**config.mk**
```make
export PLATFORM = ihp-sg13g2
export DESIGN_NAME = fwd_hazard_ctrl_flat
export DESIGN_NICKNAME = d
export VERILOG_FILES = /design/src/rtl/fwd_pkg.sv /design/src/rtl/fwd_hazard_ctrl_if.sv /design/src/rtl/fwd_tag_pipe.sv /design/src/rtl/fwd_hazard_ctrl.sv /design/src/flat_wrapper.sv
export SDC_FILE = /design/constraint.sdc
export NUM_CORES = 1
export LEC_CHECK = 0
export ABC_AREA = 1
export BUFFER_PORTS_ARGS = -buffer_cell sg13g2_buf_4
export CELL_PAD_IN_SITES_DETAIL_PLACEMENT = 1
export CELL_PAD_IN_SITES_GLOBAL_PLACEMENT = 2
export CORE_UTILIZATION = 38
export DETAILED_ROUTE_END_ITERATION = 10
export HOLD_SLACK_MARGIN = 0.03
export PLACE_DENSITY = 0.87
export SLEW_MARGIN = 20
export SYNTH_ARGS = -nofsm -noshare
export SYNTH_HDL_FRONTEND = slang
export SYNTH_SLANG_ARGS = --single-unit
```
**constraint.sdc**
```tcl
create_clock -name clk_i -period 2.38 [get_ports clk_i]
set_input_delay 0.476 -clock clk_i [delete_from_list [all_inputs] [get_ports clk_i]]
set_output_delay 0.476 -clock clk_i [all_outputs]
set_load 0.03 [all_outputs]
```
**src/rtl/fwd_pkg.sv**
```systemverilog
// Shared types for the forwarding / load-use hazard controller.
// Tag rd fields are held at FWD_RD_W bits; REG_AW must not exceed FWD_RD_W.
package fwd_pkg;

    localparam int FWD_RD_W   = 8;
    localparam int FWD_SEL_RF = 0;

    typedef logic [FWD_RD_W-1:0] fwd_rd_t;

    typedef struct packed {
        logic    valid;
        fwd_rd_t rd;
        logic    is_load;
    } fwd_tag_t;

    function automatic int sel_width(input int stages);
        return $clog2(stages + 1);
    endfunction

endpackage

```
**src/rtl/fwd_hazard_ctrl_if.sv**
```systemverilog
// ID-stage request / EX bypass-select bundle between the decode stage and the hazard controller.
interface fwd_hazard_ctrl_if
    import fwd_pkg::*;
#(
    parameter int NUM_SRC    = 2,
    parameter int REG_AW     = 5,
    parameter int FWD_STAGES = 3
);
    localparam int SELW = sel_width(FWD_STAGES);

    logic                      id_valid_i;
    logic [NUM_SRC*REG_AW-1:0] id_rs_i;
    logic [NUM_SRC-1:0]        id_rs_used_i;
    logic [REG_AW-1:0]         id_rd_i;
    logic                      id_regwrite_i;
    logic                      id_is_load_i;
    logic                      flush_i;
    logic                      stall_o;
    logic [NUM_SRC*SELW-1:0]   fwd_sel_o;

    modport master (
        output id_valid_i, id_rs_i, id_rs_used_i, id_rd_i,
        output id_regwrite_i, id_is_load_i, flush_i,
        input  stall_o, fwd_sel_o
    );

    modport slave (
        input  id_valid_i, id_rs_i, id_rs_used_i, id_rd_i,
        input  id_regwrite_i, id_is_load_i, flush_i,
        output stall_o, fwd_sel_o
    );

endinterface

```
**src/rtl/fwd_tag_pipe.sv**
```systemverilog
// In-flight destination tag shift register: slot 0 = EX, slots 1..FWD_STAGES beyond it.
// A bubble (all-zero tag) enters slot 0 whenever load_i is low.
module fwd_tag_pipe
    import fwd_pkg::*;
#(
    parameter int FWD_STAGES = 3
) (
    input  logic                       clk_i,
    input  logic                       rst_n_i,
    input  logic                       load_i,
    input  fwd_tag_t                   tag_i,
    output fwd_tag_t [FWD_STAGES:0]    tags_o
);

    fwd_tag_t [FWD_STAGES:0] tags_q;

    always_ff @(posedge clk_i or negedge rst_n_i) begin
        if (!rst_n_i) begin
            tags_q <= '0;
        end else begin
            tags_q[0] <= load_i ? tag_i : '0;
            for (int s = 1; s <= FWD_STAGES; s++) begin
                tags_q[s] <= tags_q[s-1];
            end
        end
    end

    assign tags_o = tags_q;

endmodule

```
**src/rtl/fwd_hazard_ctrl.sv**
```systemverilog
// Forwarding and load-use hazard controller: per-source youngest-match bypass select and ID stall.
// Define FWD_STATS_EN to add stall_cnt_o / fwd_cnt_o statistics counters.
module fwd_hazard_ctrl
    import fwd_pkg::*;
#(
    parameter int NUM_SRC    = 2,
    parameter int REG_AW     = 5,
    parameter int FWD_STAGES = 3,
    parameter int LOAD_LAT   = 1
) (
    input  logic               clk_i,
    input  logic               rst_n_i,
    fwd_hazard_ctrl_if.slave   bus
`ifdef FWD_STATS_EN
    ,
    output logic [31:0]        stall_cnt_o,
    output logic [31:0]        fwd_cnt_o
`endif
);

    localparam int SELW = sel_width(FWD_STAGES);

    fwd_tag_t [FWD_STAGES:0]  tags;
    fwd_tag_t                 id_tag;
    logic [NUM_SRC-1:0]       early_load;
    logic [NUM_SRC*SELW-1:0]  win_sel;
    logic [NUM_SRC*SELW-1:0]  fwd_sel_d, fwd_sel_q;
    logic                     stall, advance;

    assign id_tag = '{valid:   bus.id_regwrite_i,
                      rd:      fwd_rd_t'(bus.id_rd_i),
                      is_load: bus.id_is_load_i};

    fwd_tag_pipe #(.FWD_STAGES(FWD_STAGES)) u_tag_pipe (
        .clk_i   (clk_i),
        .rst_n_i (rst_n_i),
        .load_i  (advance),
        .tag_i   (id_tag),
        .tags_o  (tags)
    );

    // Scan oldest to youngest so the youngest match is the last one written.
    // A match in the last slot retires this cycle, so its value comes from the regfile.
    always_comb begin
        win_sel    = '0;
        early_load = '0;
        for (int k = 0; k < NUM_SRC; k++) begin
            for (int p = FWD_STAGES; p >= 0; p--) begin
                if (tags[p].valid && (tags[p].rd != '0) && bus.id_rs_used_i[k] &&
                    (tags[p].rd == fwd_rd_t'(bus.id_rs_i[k*REG_AW +: REG_AW]))) begin
                    win_sel[k*SELW +: SELW] = (p == FWD_STAGES) ? SELW'(FWD_SEL_RF) : SELW'(p + 1);
                    early_load[k]           = tags[p].is_load && (p < LOAD_LAT);
                end
            end
        end
    end

    assign stall     = bus.id_valid_i && !bus.flush_i && (|early_load);
    assign advance   = bus.id_valid_i && !bus.flush_i && !stall;
    assign fwd_sel_d = advance ? win_sel : '0;

    always_ff @(posedge clk_i or negedge rst_n_i) begin
        if (!rst_n_i) begin
            fwd_sel_q <= '0;
        end else begin
            fwd_sel_q <= fwd_sel_d;
        end
    end

    assign bus.stall_o   = stall;
    assign bus.fwd_sel_o = fwd_sel_q;

`ifdef FWD_STATS_EN
    logic [31:0] stall_cnt_d, stall_cnt_q;
    logic [31:0] fwd_cnt_d, fwd_cnt_q;

    assign stall_cnt_d = (stall && (stall_cnt_q != '1)) ? stall_cnt_q + 32'd1 : stall_cnt_q;
    assign fwd_cnt_d   = (advance && (|win_sel)) ? fwd_cnt_q + 32'd1 : fwd_cnt_q;

    always_ff @(posedge clk_i or negedge rst_n_i) begin
        if (!rst_n_i) begin
            stall_cnt_q <= '0;
            fwd_cnt_q   <= '0;
        end else begin
            stall_cnt_q <= stall_cnt_d;
            fwd_cnt_q   <= fwd_cnt_d;
        end
    end

    assign stall_cnt_o = stall_cnt_q;
    assign fwd_cnt_o   = fwd_cnt_q;
`endif

endmodule

```
**src/flat_wrapper.sv**
```systemverilog
// flat-port wrapper written by rule: the top's interface ports become plain ports
module fwd_hazard_ctrl_flat import fwd_pkg::*;
#(
    parameter int NUM_SRC    = 2,
    parameter int REG_AW     = 5,
    parameter int FWD_STAGES = 3,
    parameter int LOAD_LAT   = 1
)
  (clk_i, rst_n_i, bus_id_valid_i, bus_id_rs_i, bus_id_rs_used_i, bus_id_rd_i, bus_id_regwrite_i, bus_id_is_load_i, bus_flush_i, bus_stall_o, bus_fwd_sel_o);
  fwd_hazard_ctrl_if #(.NUM_SRC(NUM_SRC), .REG_AW(REG_AW), .FWD_STAGES(FWD_STAGES)) bus_i ();
  input  logic clk_i;
  input  logic rst_n_i;
  input wire logic [$bits(bus_i.id_valid_i)-1:0] bus_id_valid_i;
  input wire logic [$bits(bus_i.id_rs_i)-1:0] bus_id_rs_i;
  input wire logic [$bits(bus_i.id_rs_used_i)-1:0] bus_id_rs_used_i;
  input wire logic [$bits(bus_i.id_rd_i)-1:0] bus_id_rd_i;
  input wire logic [$bits(bus_i.id_regwrite_i)-1:0] bus_id_regwrite_i;
  input wire logic [$bits(bus_i.id_is_load_i)-1:0] bus_id_is_load_i;
  input wire logic [$bits(bus_i.flush_i)-1:0] bus_flush_i;
  output wire logic [$bits(bus_i.stall_o)-1:0] bus_stall_o;
  output wire logic [$bits(bus_i.fwd_sel_o)-1:0] bus_fwd_sel_o;
  assign bus_i.id_valid_i = bus_id_valid_i;
  assign bus_i.id_rs_i = bus_id_rs_i;
  assign bus_i.id_rs_used_i = bus_id_rs_used_i;
  assign bus_i.id_rd_i = bus_id_rd_i;
  assign bus_i.id_regwrite_i = bus_id_regwrite_i;
  assign bus_i.id_is_load_i = bus_id_is_load_i;
  assign bus_i.flush_i = bus_flush_i;
  assign bus_stall_o = bus_i.stall_o;
  assign bus_fwd_sel_o = bus_i.fwd_sel_o;
  fwd_hazard_ctrl #(.NUM_SRC(NUM_SRC), .REG_AW(REG_AW), .FWD_STAGES(FWD_STAGES), .LOAD_LAT(LOAD_LAT)) u_core (.clk_i(clk_i), .rst_n_i(rst_n_i), .bus(bus_i));
endmodule
```
---- Word-level counts from Yosys, hierarchy flattened ----
Cells that the tools add are included.
storage, ports and cells
  input bits .............................. 23
  bits in registers ....................... 32
  logic and storage cells ................. 48
operators by class
  eq/ne operators ......................... 6
  multiplexer cells ....................... 10
  reductions and logical operators ........ 24
operators with widths
  cell               number
  $eq 8x5->1         6
  $reduce_bool 8->1  3
  $logic_and 1x1->1  18
  $mux 2             6
  $mux 10            1
  $mux 4             1
  $logic_not 1->1    2
  $mux 1             2
  $reduce_or 2->1    1

---- Logic depth before layout (Yosys ltp) ----
Gate-level depths: netlist (run 1).
  depth in word-level cells ............... 10
  gate-level depth with buffers ........... 10
  depth with buffers taken out ............ 9

---- By module ----
Synthesis (run 1) repeated with hierarchy kept, for this count alone.
second synthesis, totals
  cell total of the unflattened synthesis .. 207
  area total of the unflattened synthesis .. 3,619.7 µm²
by module, submodules not included
  module           area an instance (µm²)  sequential area each (µm²)  cells an instance  times used
  fwd_tag_pipe     2,186.4                 1,959.6                     61                 1
  fwd_hazard_ctrl  1,433.4                 196.0                       146                1

---- Least setup slack after synthesis (run 1) ----
OpenSTA, ideal clock, no wires.
  path kind ............................... in2out
  start point ............................. in bus_id_rs_i[1]
  end point ............................... out bus_stall_o
  stages .................................. 7
  slack ................................... 0.810 ns
  arrival time ............................ 1.094 ns
  path through ............................ xnor2_1 -> nand2_1 -> nor2_1 -> nand3_1 -> nand2_1 -> nand2_2 -> nor2b_1
between the ends
  cells in the longest elaborated chain, start to end .. 5
ends and longest elaborated chain
  what               line                   text
  from (decl)        flat_wrapper.sv:14     input wire logic [$bits(bus_i.id_rs_i)-1:0] bus_id_rs_i;
  $eq 8x5->1         fwd_hazard_ctrl.sv:50  (tags[p].rd == fwd_rd_t'(bus.id_rs_i[k*REG_AW +: REG_AW]))) begin
  $logic_and 1x1->1  fwd_hazard_ctrl.sv:49  if (tags[p].valid && (tags[p].rd != '0) && bus.id_rs_used_i[k] &&
  $mux 1             fwd_hazard_ctrl.sv:49
  $reduce_or 2->1    fwd_hazard_ctrl.sv:58  assign stall = bus.id_valid_i && !bus.flush_i && (|early_load);
  $logic_and 1x1->1  fwd_hazard_ctrl.sv:58
  to (decl)          flat_wrapper.sv:20     output wire logic [$bits(bus_i.stall_o)-1:0] bus_stall_o;
Every way passes these cells.

---- Final worst setup path (run 1) ----
Same ends and word-level chain as after synthesis.

==> flow_summary.toml, run 1 <==
[outcome]
status = "completed"

[final_layout]
final_cell_mix = "32 x buf_4, 23 x nand2_1, 23 x dfrbpq_1"
drive_above_1_share = 0.207
fin_area_um2 = 2700
antenna_cells = 0
final_common_cell = "buf_4"
syn_to_final_growth_pct = 21.4
layout.nets = 198

[die]
die_h_um = 111
num_io_pins = 28
initial_utilization = 0.408
die_area_um2 = 12400
tap_cells = 0
core-area_um2 = 5450
die_w_um = 111
rows = 19

[worst_setup_path]
arrival_ns = 1.30
crit_start = "bus_id_rs_i[1]"
path_class = "in -> out"
start_kind = "input port"
worst-endpoint-required_ns = 1.90
cp-end-kind = "output port"
r2r_start = "u_core.u_tag_pipe.tags_o[3]"
critPathMaxFanout = 3

[timing]
rsz0062_at_grt = "false"
drv_slew = 0
fin_crit_sh = 0.745
finalClockSkew_ns = 0.00147
relSlewSlack = 0.910
drv_fanout = 0
final-setup-viol-count = 0
tns_ns = 0
hold_violations = 0
tightest_slew_ns = 0.225
timing.final.ws_setup_ns = 0.606
post-route-min-period_ns = 1.77
hold_slack_ns = 0.212
clock.fmax_mhz = 564

[placed_design]
place_congestion = 0.485
dp_slack_ns = 0.607
dp_hpwl_mm = 3.63
io_buffers = 27
placed_cell_area_um2 = 2620

[power_and_ir_drop]
total_power_mw = 0.781
power_leakage_nw = 168
ir_drop_v = 0.00230
p_per_area_nw_per_um2 = 290

[global_routing]
antenna_found_initial = 0
grt_start_max_net_pins = 9
grt_pass1_wl_mm = 6.91
grt_pass1_vias = 1014
grt_overflow = 0
grt_util_all_layers = 0.0528

[cts]
cts.htree.levels = 2
clock_latency_ns = 0.19
cts_resized = 0
cts_setup_buffers = 0
cts_root_buffer = "buf_4"
cts_tree = "done"
cts_sinks = 23
cts_buffers = 5
cts_hold_buf = 0
clk_path_buf_depth = 2
clk_pin_slew_worst_paths_ns = 0.04

[synthesis]
syn_nets = 161
seq_area_frac_synth = 0.507
avgSynthCellArea_um2 = 16.1
synth_seq_cells = 23
syn-cell-area_um2 = 2220
synth_cell_types = 16
ys_warn_count = 1
syn_inst = 138

[drt]
finalWirelength_mm = 4.27
wl_per_cell_um = 24.5
drc_errors = 0
route.metal4.wl_um = 32
wl_metal2_mm = 2.41
viasPerCell = 5.43
ant_nets = 0
first_iter_violations = 24
firstDrtPassIters = 4
metal3_length_mm = 1.83
num_vias = 945

[job]
maxCapViolations = 0

[min_path]
min_path_type = "reg -> reg"
min_from = "u_core.u_tag_pipe.tags_o[19]"
-- cells in the mapped netlist, drive strengths merged --
| cell type | count | area [um^2] |
|---|---|---|
| nand2 | 25 | 189 |
| dfrbpq | 23 | 1130 |
| nor2b | 20 | 185 |
| nor2 | 14 | 105 |
| xnor2 | 13 | 189 |
| inv | 12 | 65.3 |
| xor2 | 12 | 174 |
| nand3 | 7 | 63.5 |
| a21oi | 5 | 45.4 |
| nor3 | 3 | 27.2 |
| o21ai | 2 | 18.1 |
| buf | 1 | 23.6 |
| nand2b | 1 | 9.07 |
-- where the power goes --
part	internal (mW)	switching, mW
clock network	0.0787	0.0815
logic	0.0430	0.0352
registers	0.535	0.00747
total	0.657	0.124
-- critical path, cell delays in order --
cell     delay, ns
buf_4         0.08
xnor2_1       0.09
nand2_1       0.07
nor2_1        0.09
nand3_1       0.15
nand2_1       0.08
nand2_2       0.06
nor2b_1       0.07
buf_4         0.12
-- logic make-up (layout without fill, tap and decap cells) --
kind of cell    count (synthesis)  after routing  synth area share
simple gates                   70             70             0.261
compound gates                  7              7            0.0286
xor+xnor                       25             25             0.163
flops                          23             23             0.507
buf+inv                        13             49            0.0400
-- layer usage --
metal / up-vias / part of all wire / GRT usage
Metal4: 0 / 0.0075 / 0
Metal5: - / 0 / 0
Metal1: 518 / - / -
Metal2: 425 / 0.56 / 0.144
Metal3: 2 / 0.43 / 0.0763
-- final timing paths --
check                                                    end  slack, ns  cells after the start
max in group asynchronous       u_core.u_tag_pipe.tags_o[14]       1.40                      3
worst max register to register   u_core.u_tag_pipe.tags_o[1]       1.19                      9
worst min-delay path            u_core.u_tag_pipe.tags_o[29]       0.21                      0
worst min register to register  u_core.u_tag_pipe.tags_o[29]       0.21                      0
worst max-delay path                             bus_stall_o       0.61                      9
min in group asynchronous        u_core.u_tag_pipe.tags_o[0]       0.69                      2
-- registers in the layout (all words and copies together), names as in the netlist --
name and cells:
u_core.u_tag_pipe.tags_o 19, u_core.bus.fwd_sel_o 4
-- area by class of cell --
type / count / area [um^2]
Fill cell: 382 / 2750
Sequential cell: 23 / 1130
Multi-Input combinational cell: 102 / 1010
Timing Repair Buffer: 31 / 421
Clock buffer: 5 / 72.6
Inverter: 12 / 65.3
Clock inverter: 1 / 5.44
-- through the flow --
| step | instances | utilization |
|---|---|---|
| after floorplan | 138 | - |
| after global placement | 168 | 0.481 |
| after detailed placement | 168 | 0.481 |
| after CTS | 174 | 0.495 |
| after global routing | 174 | 0.495 |
| final | 174 | 0.495 |
Note: power is estimated with default switching activity, not from simulation.
==> inputs of run 2 (changes only) <==
--- a/config.mk
+++ b/config.mk
@@ -5,14 +5,14 @@
 export SDC_FILE = /design/constraint.sdc
 export NUM_CORES = 1
 export LEC_CHECK = 0
-export ABC_AREA = 1
+export ABC_AREA = 0
 export BUFFER_PORTS_ARGS = -buffer_cell sg13g2_buf_4
 export CELL_PAD_IN_SITES_DETAIL_PLACEMENT = 1
 export CELL_PAD_IN_SITES_GLOBAL_PLACEMENT = 2
-export CORE_UTILIZATION = 38
+export CORE_UTILIZATION = 36
 export DETAILED_ROUTE_END_ITERATION = 10
 export HOLD_SLACK_MARGIN = 0.03
-export PLACE_DENSITY = 0.87
+export PLACE_DENSITY = 0.81
 export SLEW_MARGIN = 20
 export SYNTH_ARGS = -nofsm -noshare
 export SYNTH_HDL_FRONTEND = slang
==> constraint.sdc (replaced) <==
create_clock -name clk_i -period 1.7 [get_ports clk_i]
set_input_delay 0.34 -clock clk_i [delete_from_list [all_inputs] [get_ports clk_i]]
set_output_delay 0.34 -clock clk_i [all_outputs]
set_load 0.03 [all_outputs]
==> run 2 against run 1 <==
Net effect: flip-flop and latch count unchanged; critical path depth decreased by 3; wire length decreased by 3.6%; design area decreased by 4.0%; register-to-register slack got worse by 0.64 ns; count of clock-buffer cells in the layout unchanged; synthesized cell count decreased by 20%; area after synthesis decreased by 5.5%; clock skew increased by 0.0027 ns; worst setup slack got worse by 0.50 ns; clock power increased by 37%.
==> flow_summary.toml, run 2 <==
[outcome]
status = "completed"

[worst_setup_path]
rr_worst_depth = 5
path_class = "reg -> out"
worst-endpoint-required_ns = 1.36
cp-end-kind = "output port"
critPathMaxFanout = 4
start_kind = "register"
r2r_slack_ns = 0.55
cp-endpoint = "bus_stall_o"
arrival_ns = 1.25
r2r-end = "u_core.bus.fwd_sel_o[0]"
r2r_start = "u_core.u_tag_pipe.tags_o[25]"
crit_start = "u_core.u_tag_pipe.tags_o[3]"

[timing]
final-setup-viol-count = 0
relSlewSlack = 0.890
rsz0062_at_grt = "false"
tns_ns = 0
hold_violations = 0
tightest_slew_ns = 0.277
fin_crit_sh = 0.936
post-route-min-period_ns = 1.59
drv_slew = 0
finalClockSkew_ns = 0.00415
clock.fmax_mhz = 629
drv_fanout = 0

[drt]
first_iter_violations = 37
firstDrtPassIters = 3
num_vias = 847
viasPerCell = 5.76
ant_nets = 0
wl_per_cell_um = 28.0
drc_errors = 0
finalWirelength_mm = 4.11

[cts]
cts_tree = "done"
clk_pin_slew_worst_paths_ns = 0.04
cts_resized = 0
clock_latency_ns = 0.19
cts_root_buffer = "buf_4"
cts_setup_buffers = 0
cts_sinks = 23
clk_path_buf_depth = 2
cts_buffers = 5
cts_hold_buf = 0
cts.htree.levels = 2

[placed_design]
io_buffers = 27
dp.cells = 141
dp_hpwl_mm = 3.49
place_congestion = 0.476

[final_layout]
nFillCells = 370
final_common_cell = "buf_4"
final_util = 0.475
layout.nets = 171
antenna_cells = 0
drive_above_1_share = 0.231
largest_reg_flops = 19
syn_to_final_growth_pct = 23.3
finalNonFillerCells = 147
final_cell_mix = "32 x buf_4, 23 x dfrbpq_1, 18 x xor2_1"

[synthesis]
synth_most_common_cell = "dfrbpq_1"
seq_area_frac_synth = 0.537
syn_inst = 111
synth_cell_types = 22
synthTopCellsByCount = "23 x dfrbpq_1, 18 x xor2_1, 12 x xnor2_1"
syn_nets = 134
synth.top_cell.area_share = 0.537
synth_area_leader_cell = "dfrbpq_1"
ys_warn_count = 1
synthTopCellsByArea = "dfrbpq_1 54%, xor2_1 12%, xnor2_1 8.3%"
syn-cell-area_um2 = 2100
synth_seq_cells = 23
avgSynthCellArea_um2 = 18.9
synth-main-ff-cell = "dfrbpq_1"

[min_path]
min_path_type = "reg -> reg"

[global_routing]
grt_start_max_net_pins = 9
antenna_found_initial = 0
grt_overflow = 0
grt_pass1_wl_mm = 6.52
grt_pass1_vias = 949
grt_util_all_layers = 0.0496

[die]
initial_utilization = 0.385
rows = 19
die_w_um = 111
num_io_pins = 28
die_h_um = 111
core-area_um2 = 5450
tap_cells = 0
die_area_um2 = 12400

[power_and_ir_drop]
ir_drop_v = 0.00563
swShare = 0.153
p_per_area_nw_per_um2 = 416
power.share.clock = 0.203
netSwitchingPower_mw = 0.164
power_leakage_nw = 178
combPwrFrac = 0.090
intPower_mw = 0.913
seqPwrFrac = 0.706

[job]
maxCapViolations = 0
run 2: cell count changes after synthesis, sizes merged, moves of 2 or more:
| cell | delta |
|---|---|
| and3 | +2 |
| nor2 | -4 |
| nand4 | +4 |
| and2 | +3 |
| nor4 | +7 |
| xor2 | +6 |
| and4 | +2 |
| nand3 | -6 |
| nand2b | +2 |
| nand2 | -24 |
| inv | -2 |
| nor2b | -18 |
run 2: stage by stage:
stage          instance area [um^2]  hold WS, ns  power, mW  setup WS (ns)
2_1_floorplan                  2100        0.193      0.812          0.298
3_3_place_gp                   2510        0.219      0.865          0.140
3_5_place_dp                   2510        0.217      0.868          0.132
4_1_cts                        2590        0.234       1.09          0.107
5_1_grt                        2590        0.245       1.12         0.0171
6_report                       2590        0.228       1.08          0.109
run 2: logic make-up (layout without fill, tap and decap cells):
group | count (synthesis) | in the layout | synth area share
AO/OA/AOI/OAI | 7 | 7 | 0.0311
AND/OR/NAND/NOR | 40 | 40 | 0.194
flip-flops | 23 | 23 | 0.537
buffers and inverters | 11 | 47 | 0.0303
XOR/XNOR | 30 | 30 | 0.207
run 2: critical path: stages, from the launching register on:
cell and delay (ns):
dfrbpq_1 0.21, xor2_1 0.12, nor4_2 0.18, and4_1 0.22
or2_1 0.09, and3_1 0.13, buf_4 0.11
run 2: power by group through the flow:
stage               logic, mW  registers (mW)  clock network (mW)
floorplan              0.0458           0.766                   0
global placement       0.0950           0.770                   0
detailed placement     0.0980           0.770                   0
CTS                    0.0984           0.761               0.228
global route            0.108           0.762               0.249
finish                 0.0974           0.761               0.219
run 2: worst min-delay path by stage:
stage               depth (start not counted)                           end                          from
floorplan                                   0  u_core.u_tag_pipe.tags_o[29]  u_core.u_tag_pipe.tags_o[19]
global placement                            0  u_core.u_tag_pipe.tags_o[29]  u_core.u_tag_pipe.tags_o[19]
detailed placement                          0  u_core.u_tag_pipe.tags_o[29]  u_core.u_tag_pipe.tags_o[19]
CTS                                         0  u_core.u_tag_pipe.tags_o[29]  u_core.u_tag_pipe.tags_o[19]
global route                                0  u_core.u_tag_pipe.tags_o[29]  u_core.u_tag_pipe.tags_o[19]
finish                                      0  u_core.u_tag_pipe.tags_o[29]  u_core.u_tag_pipe.tags_o[19]
run 2: final cells by class:
| class | count | area [um^2] | share of cell area |
|---|---|---|---|
| multi-input cells | 77 | 909 | 0.351 |
| clock inverters | 1 | 5.44 | 0.00210 |
| clock buffers | 5 | 72.6 | 0.0280 |
| flip-flops and latches | 23 | 1130 | 0.435 |
| repair buffers | 31 | 421 | 0.163 |
| inverters | 10 | 54.4 | 0.0210 |
run 2: metal layers:
layer | global-route usage | routed length (um)
Metal2 | 0.133 | 2340
Metal3 | 0.0728 | 1750
Metal4 | 0 | 22
Metal5 | 0 | 0
==> inputs of run 3 (changes only) <==
==> constraint.sdc (replaced) <==
create_clock -name clk_i -period 1.6 [get_ports clk_i]
set_input_delay 0.32 -clock clk_i [delete_from_list [all_inputs] [get_ports clk_i]]
set_output_delay 0.32 -clock clk_i [all_outputs]
set_load 0.03 [all_outputs]
==> run 3 against run 2 <==
Net effect: via count increased by 1.5%; sequential power grew 6.4%; core utilization is 0.97 points higher; flip-flop and latch count stayed put; wire length rose by 1.5%; critical path depth is 1 higher; clock skew increased by 0.00080 ns; critical endpoint unchanged; highest routed layer unchanged.
==> flow_summary.toml, run 3 (same netlist as run 2, synthesis figures left out) <==
[die]
rows = 19
tap_cells = 0
core-area_um2 = 5450
die_w_um = 111
die_h_um = 111
die_area_um2 = 12400
initial_utilization = 0.385
num_io_pins = 28

[drt]
wl_per_cell_um = 27.5
metal3_length_mm = 1.79
ant_nets = 0
viasPerCell = 5.66
finalWirelength_mm = 4.18
first_iter_violations = 42
firstDrtPassIters = 2
num_vias = 860
route.metal4.wl_um = 15
wl_metal2_mm = 2.37
drc_errors = 0

[final_layout]
largest_reg_flops = 19
nFillCells = 371
finalNonFillerCells = 152
final_util = 0.485
layout.nets = 176
multi_input_area_um2 = 911
final_common_cell = "buf_4"
regArea_um2 = 1130
antenna_cells = 0
fin_area_um2 = 2640
final_cell_mix = "31 x buf_4, 20 x dfrbpq_1, 18 x xor2_1"
drive_above_1_share = 0.250
syn_to_final_growth_pct = 25.8

[worst_setup_path]
crit_buf_inv = 2
worst-endpoint-required_ns = 1.28
slowest_stage = "and4_1"
path_depth = 7
path_class = "in -> out"
cp-endpoint = "bus_stall_o"
r2r-end = "u_core.bus.fwd_sel_o[2]"
slowest_delay_ns = 0.20
rr_worst_depth = 7
crit_chain = "buf_4 > xor2_1 > nor4_2 > and4_1 > or2_1 > and3_1 > buf_8"
cp-end-kind = "output port"
r2r_slack_ns = 0.43
arrival_ns = 1.21
start_kind = "input port"
crit_family = "simple AND/OR/NAND/NOR gates"
r2r_start = "u_core.u_tag_pipe.tags_o[3]"
critPathMaxFanout = 4
crit_start = "bus_id_rs_i[8]"

[timing]
tightest_slew_ns = 0.266
drv_fanout = 0
relSlewSlack = 0.894
tns_ns = 0
clock.fmax_mhz = 652
post-route-min-period_ns = 1.53
timing.final.ws_setup_ns = 0.0652
final-setup-viol-count = 0
drv_slew = 0
hold_violations = 0
finalClockSkew_ns = 0.00494
fin_crit_sh = 0.959

[placed_design]
place_congestion = 0.476
io_buffers = 27
dp_slack_ns = 0.0719
dp_hpwl_mm = 3.49
placed_cell_area_um2 = 2510
dp.cells = 141

[cts]
cts_sinks = 23
cts_root_buffer = "buf_4"
cts_buffers = 5
cts.htree.levels = 2
clock_latency_ns = 0.19
clk_path_buf_depth = 2
cts_tree = "done"
clk_pin_slew_worst_paths_ns = 0.05

[job]
maxCapViolations = 0

[global_routing]
antenna_found_initial = 0
grt_pass1_wl_mm = 6.52
grt_util_all_layers = 0.0496
grt_pass1_vias = 949
grt_overflow = 0
grt_start_max_net_pins = 9

[outcome]
status = "completed"

[power_and_ir_drop]
ir_drop_v = 0.00571
p_per_area_nw_per_um2 = 435
power_leakage_nw = 175

[min_path]
min_path_type = "reg -> reg"
run 3: cell types whose count changed in the layout (fill, tap and decap cells not counted):
cell	delta
dfrbpq_1	-3
buf_8	+1
dfrbpq_2	+3
buf_1	+5
and4_1	-1
and4_2	+1
buf_4	-1
run 3: cell type report:
class                   count  share of cell area
clock buffers               5              0.0275
clock inverters             1             0.00206
inverters                  10              0.0206
multi-input cells          77               0.345
flip-flops and latches     23               0.429
repair buffers             36               0.177
run 3: worst min-delay path by stage:
stage | depth (start not counted) | end | slack (ns) | from
detailed placement | 0 | u_core.u_tag_pipe.tags_o[29] | 0.22 | u_core.u_tag_pipe.tags_o[19]
global route | 0 | u_core.u_tag_pipe.tags_o[29] | 0.25 | u_core.u_tag_pipe.tags_o[19]
finish | 0 | u_core.u_tag_pipe.tags_o[29] | 0.23 | u_core.u_tag_pipe.tags_o[19]
floorplan | 0 | u_core.u_tag_pipe.tags_o[29] | 0.19 | u_core.u_tag_pipe.tags_o[19]
CTS | 0 | u_core.u_tag_pipe.tags_o[29] | 0.23 | u_core.u_tag_pipe.tags_o[19]
global placement | 0 | u_core.u_tag_pipe.tags_o[29] | 0.22 | u_core.u_tag_pipe.tags_o[19]
run 3: what timing repair did:
action / CTS / global route
hold endpoints to repair: 0 / 0
setup endpoints to repair: 0 / 1
hold buffers: 0 / 0
gates resized for setup: 0 / 5
setup buffers: 0 / 5
run 3: power breakdown:
group	internal (mW)	total [mW]	switching, mW
Clock	0.117	0.236	0.119
Combinational	0.0578	0.105	0.0471
Sequential	0.797	0.810	0.0127
run 3: worst reg2reg max path, stage by stage (launching register included):
cell and delay, ns:
dfrbpq_2 0.20, xor2_1 0.11, nor4_2 0.18, buf_1 0.11, a22oi_1 0.07, o21ai_1 0.13
buf_1 0.18, nor2_1 0.07
run 3: per-stage QoR:
step | power, mW | hold WS, ns
floorplan | 0.863 | 0.193
detailed placement | 0.922 | 0.217
global route | 1.19 | 0.245
finish | 1.15 | 0.231
CTS | 1.15 | 0.234
global placement | 0.919 | 0.219
run 3: metal layers:
| layer | GRT usage | vias up | share of wire |
|---|---|---|---|
| Metal5 | 0 | - | 0 |
| Metal2 | 0.133 | 380 | 0.57 |
| Metal1 | - | 474 | - |
| Metal3 | 0.0728 | 6 | 0.43 |
| Metal4 | 0 | 0 | 0.0036 |
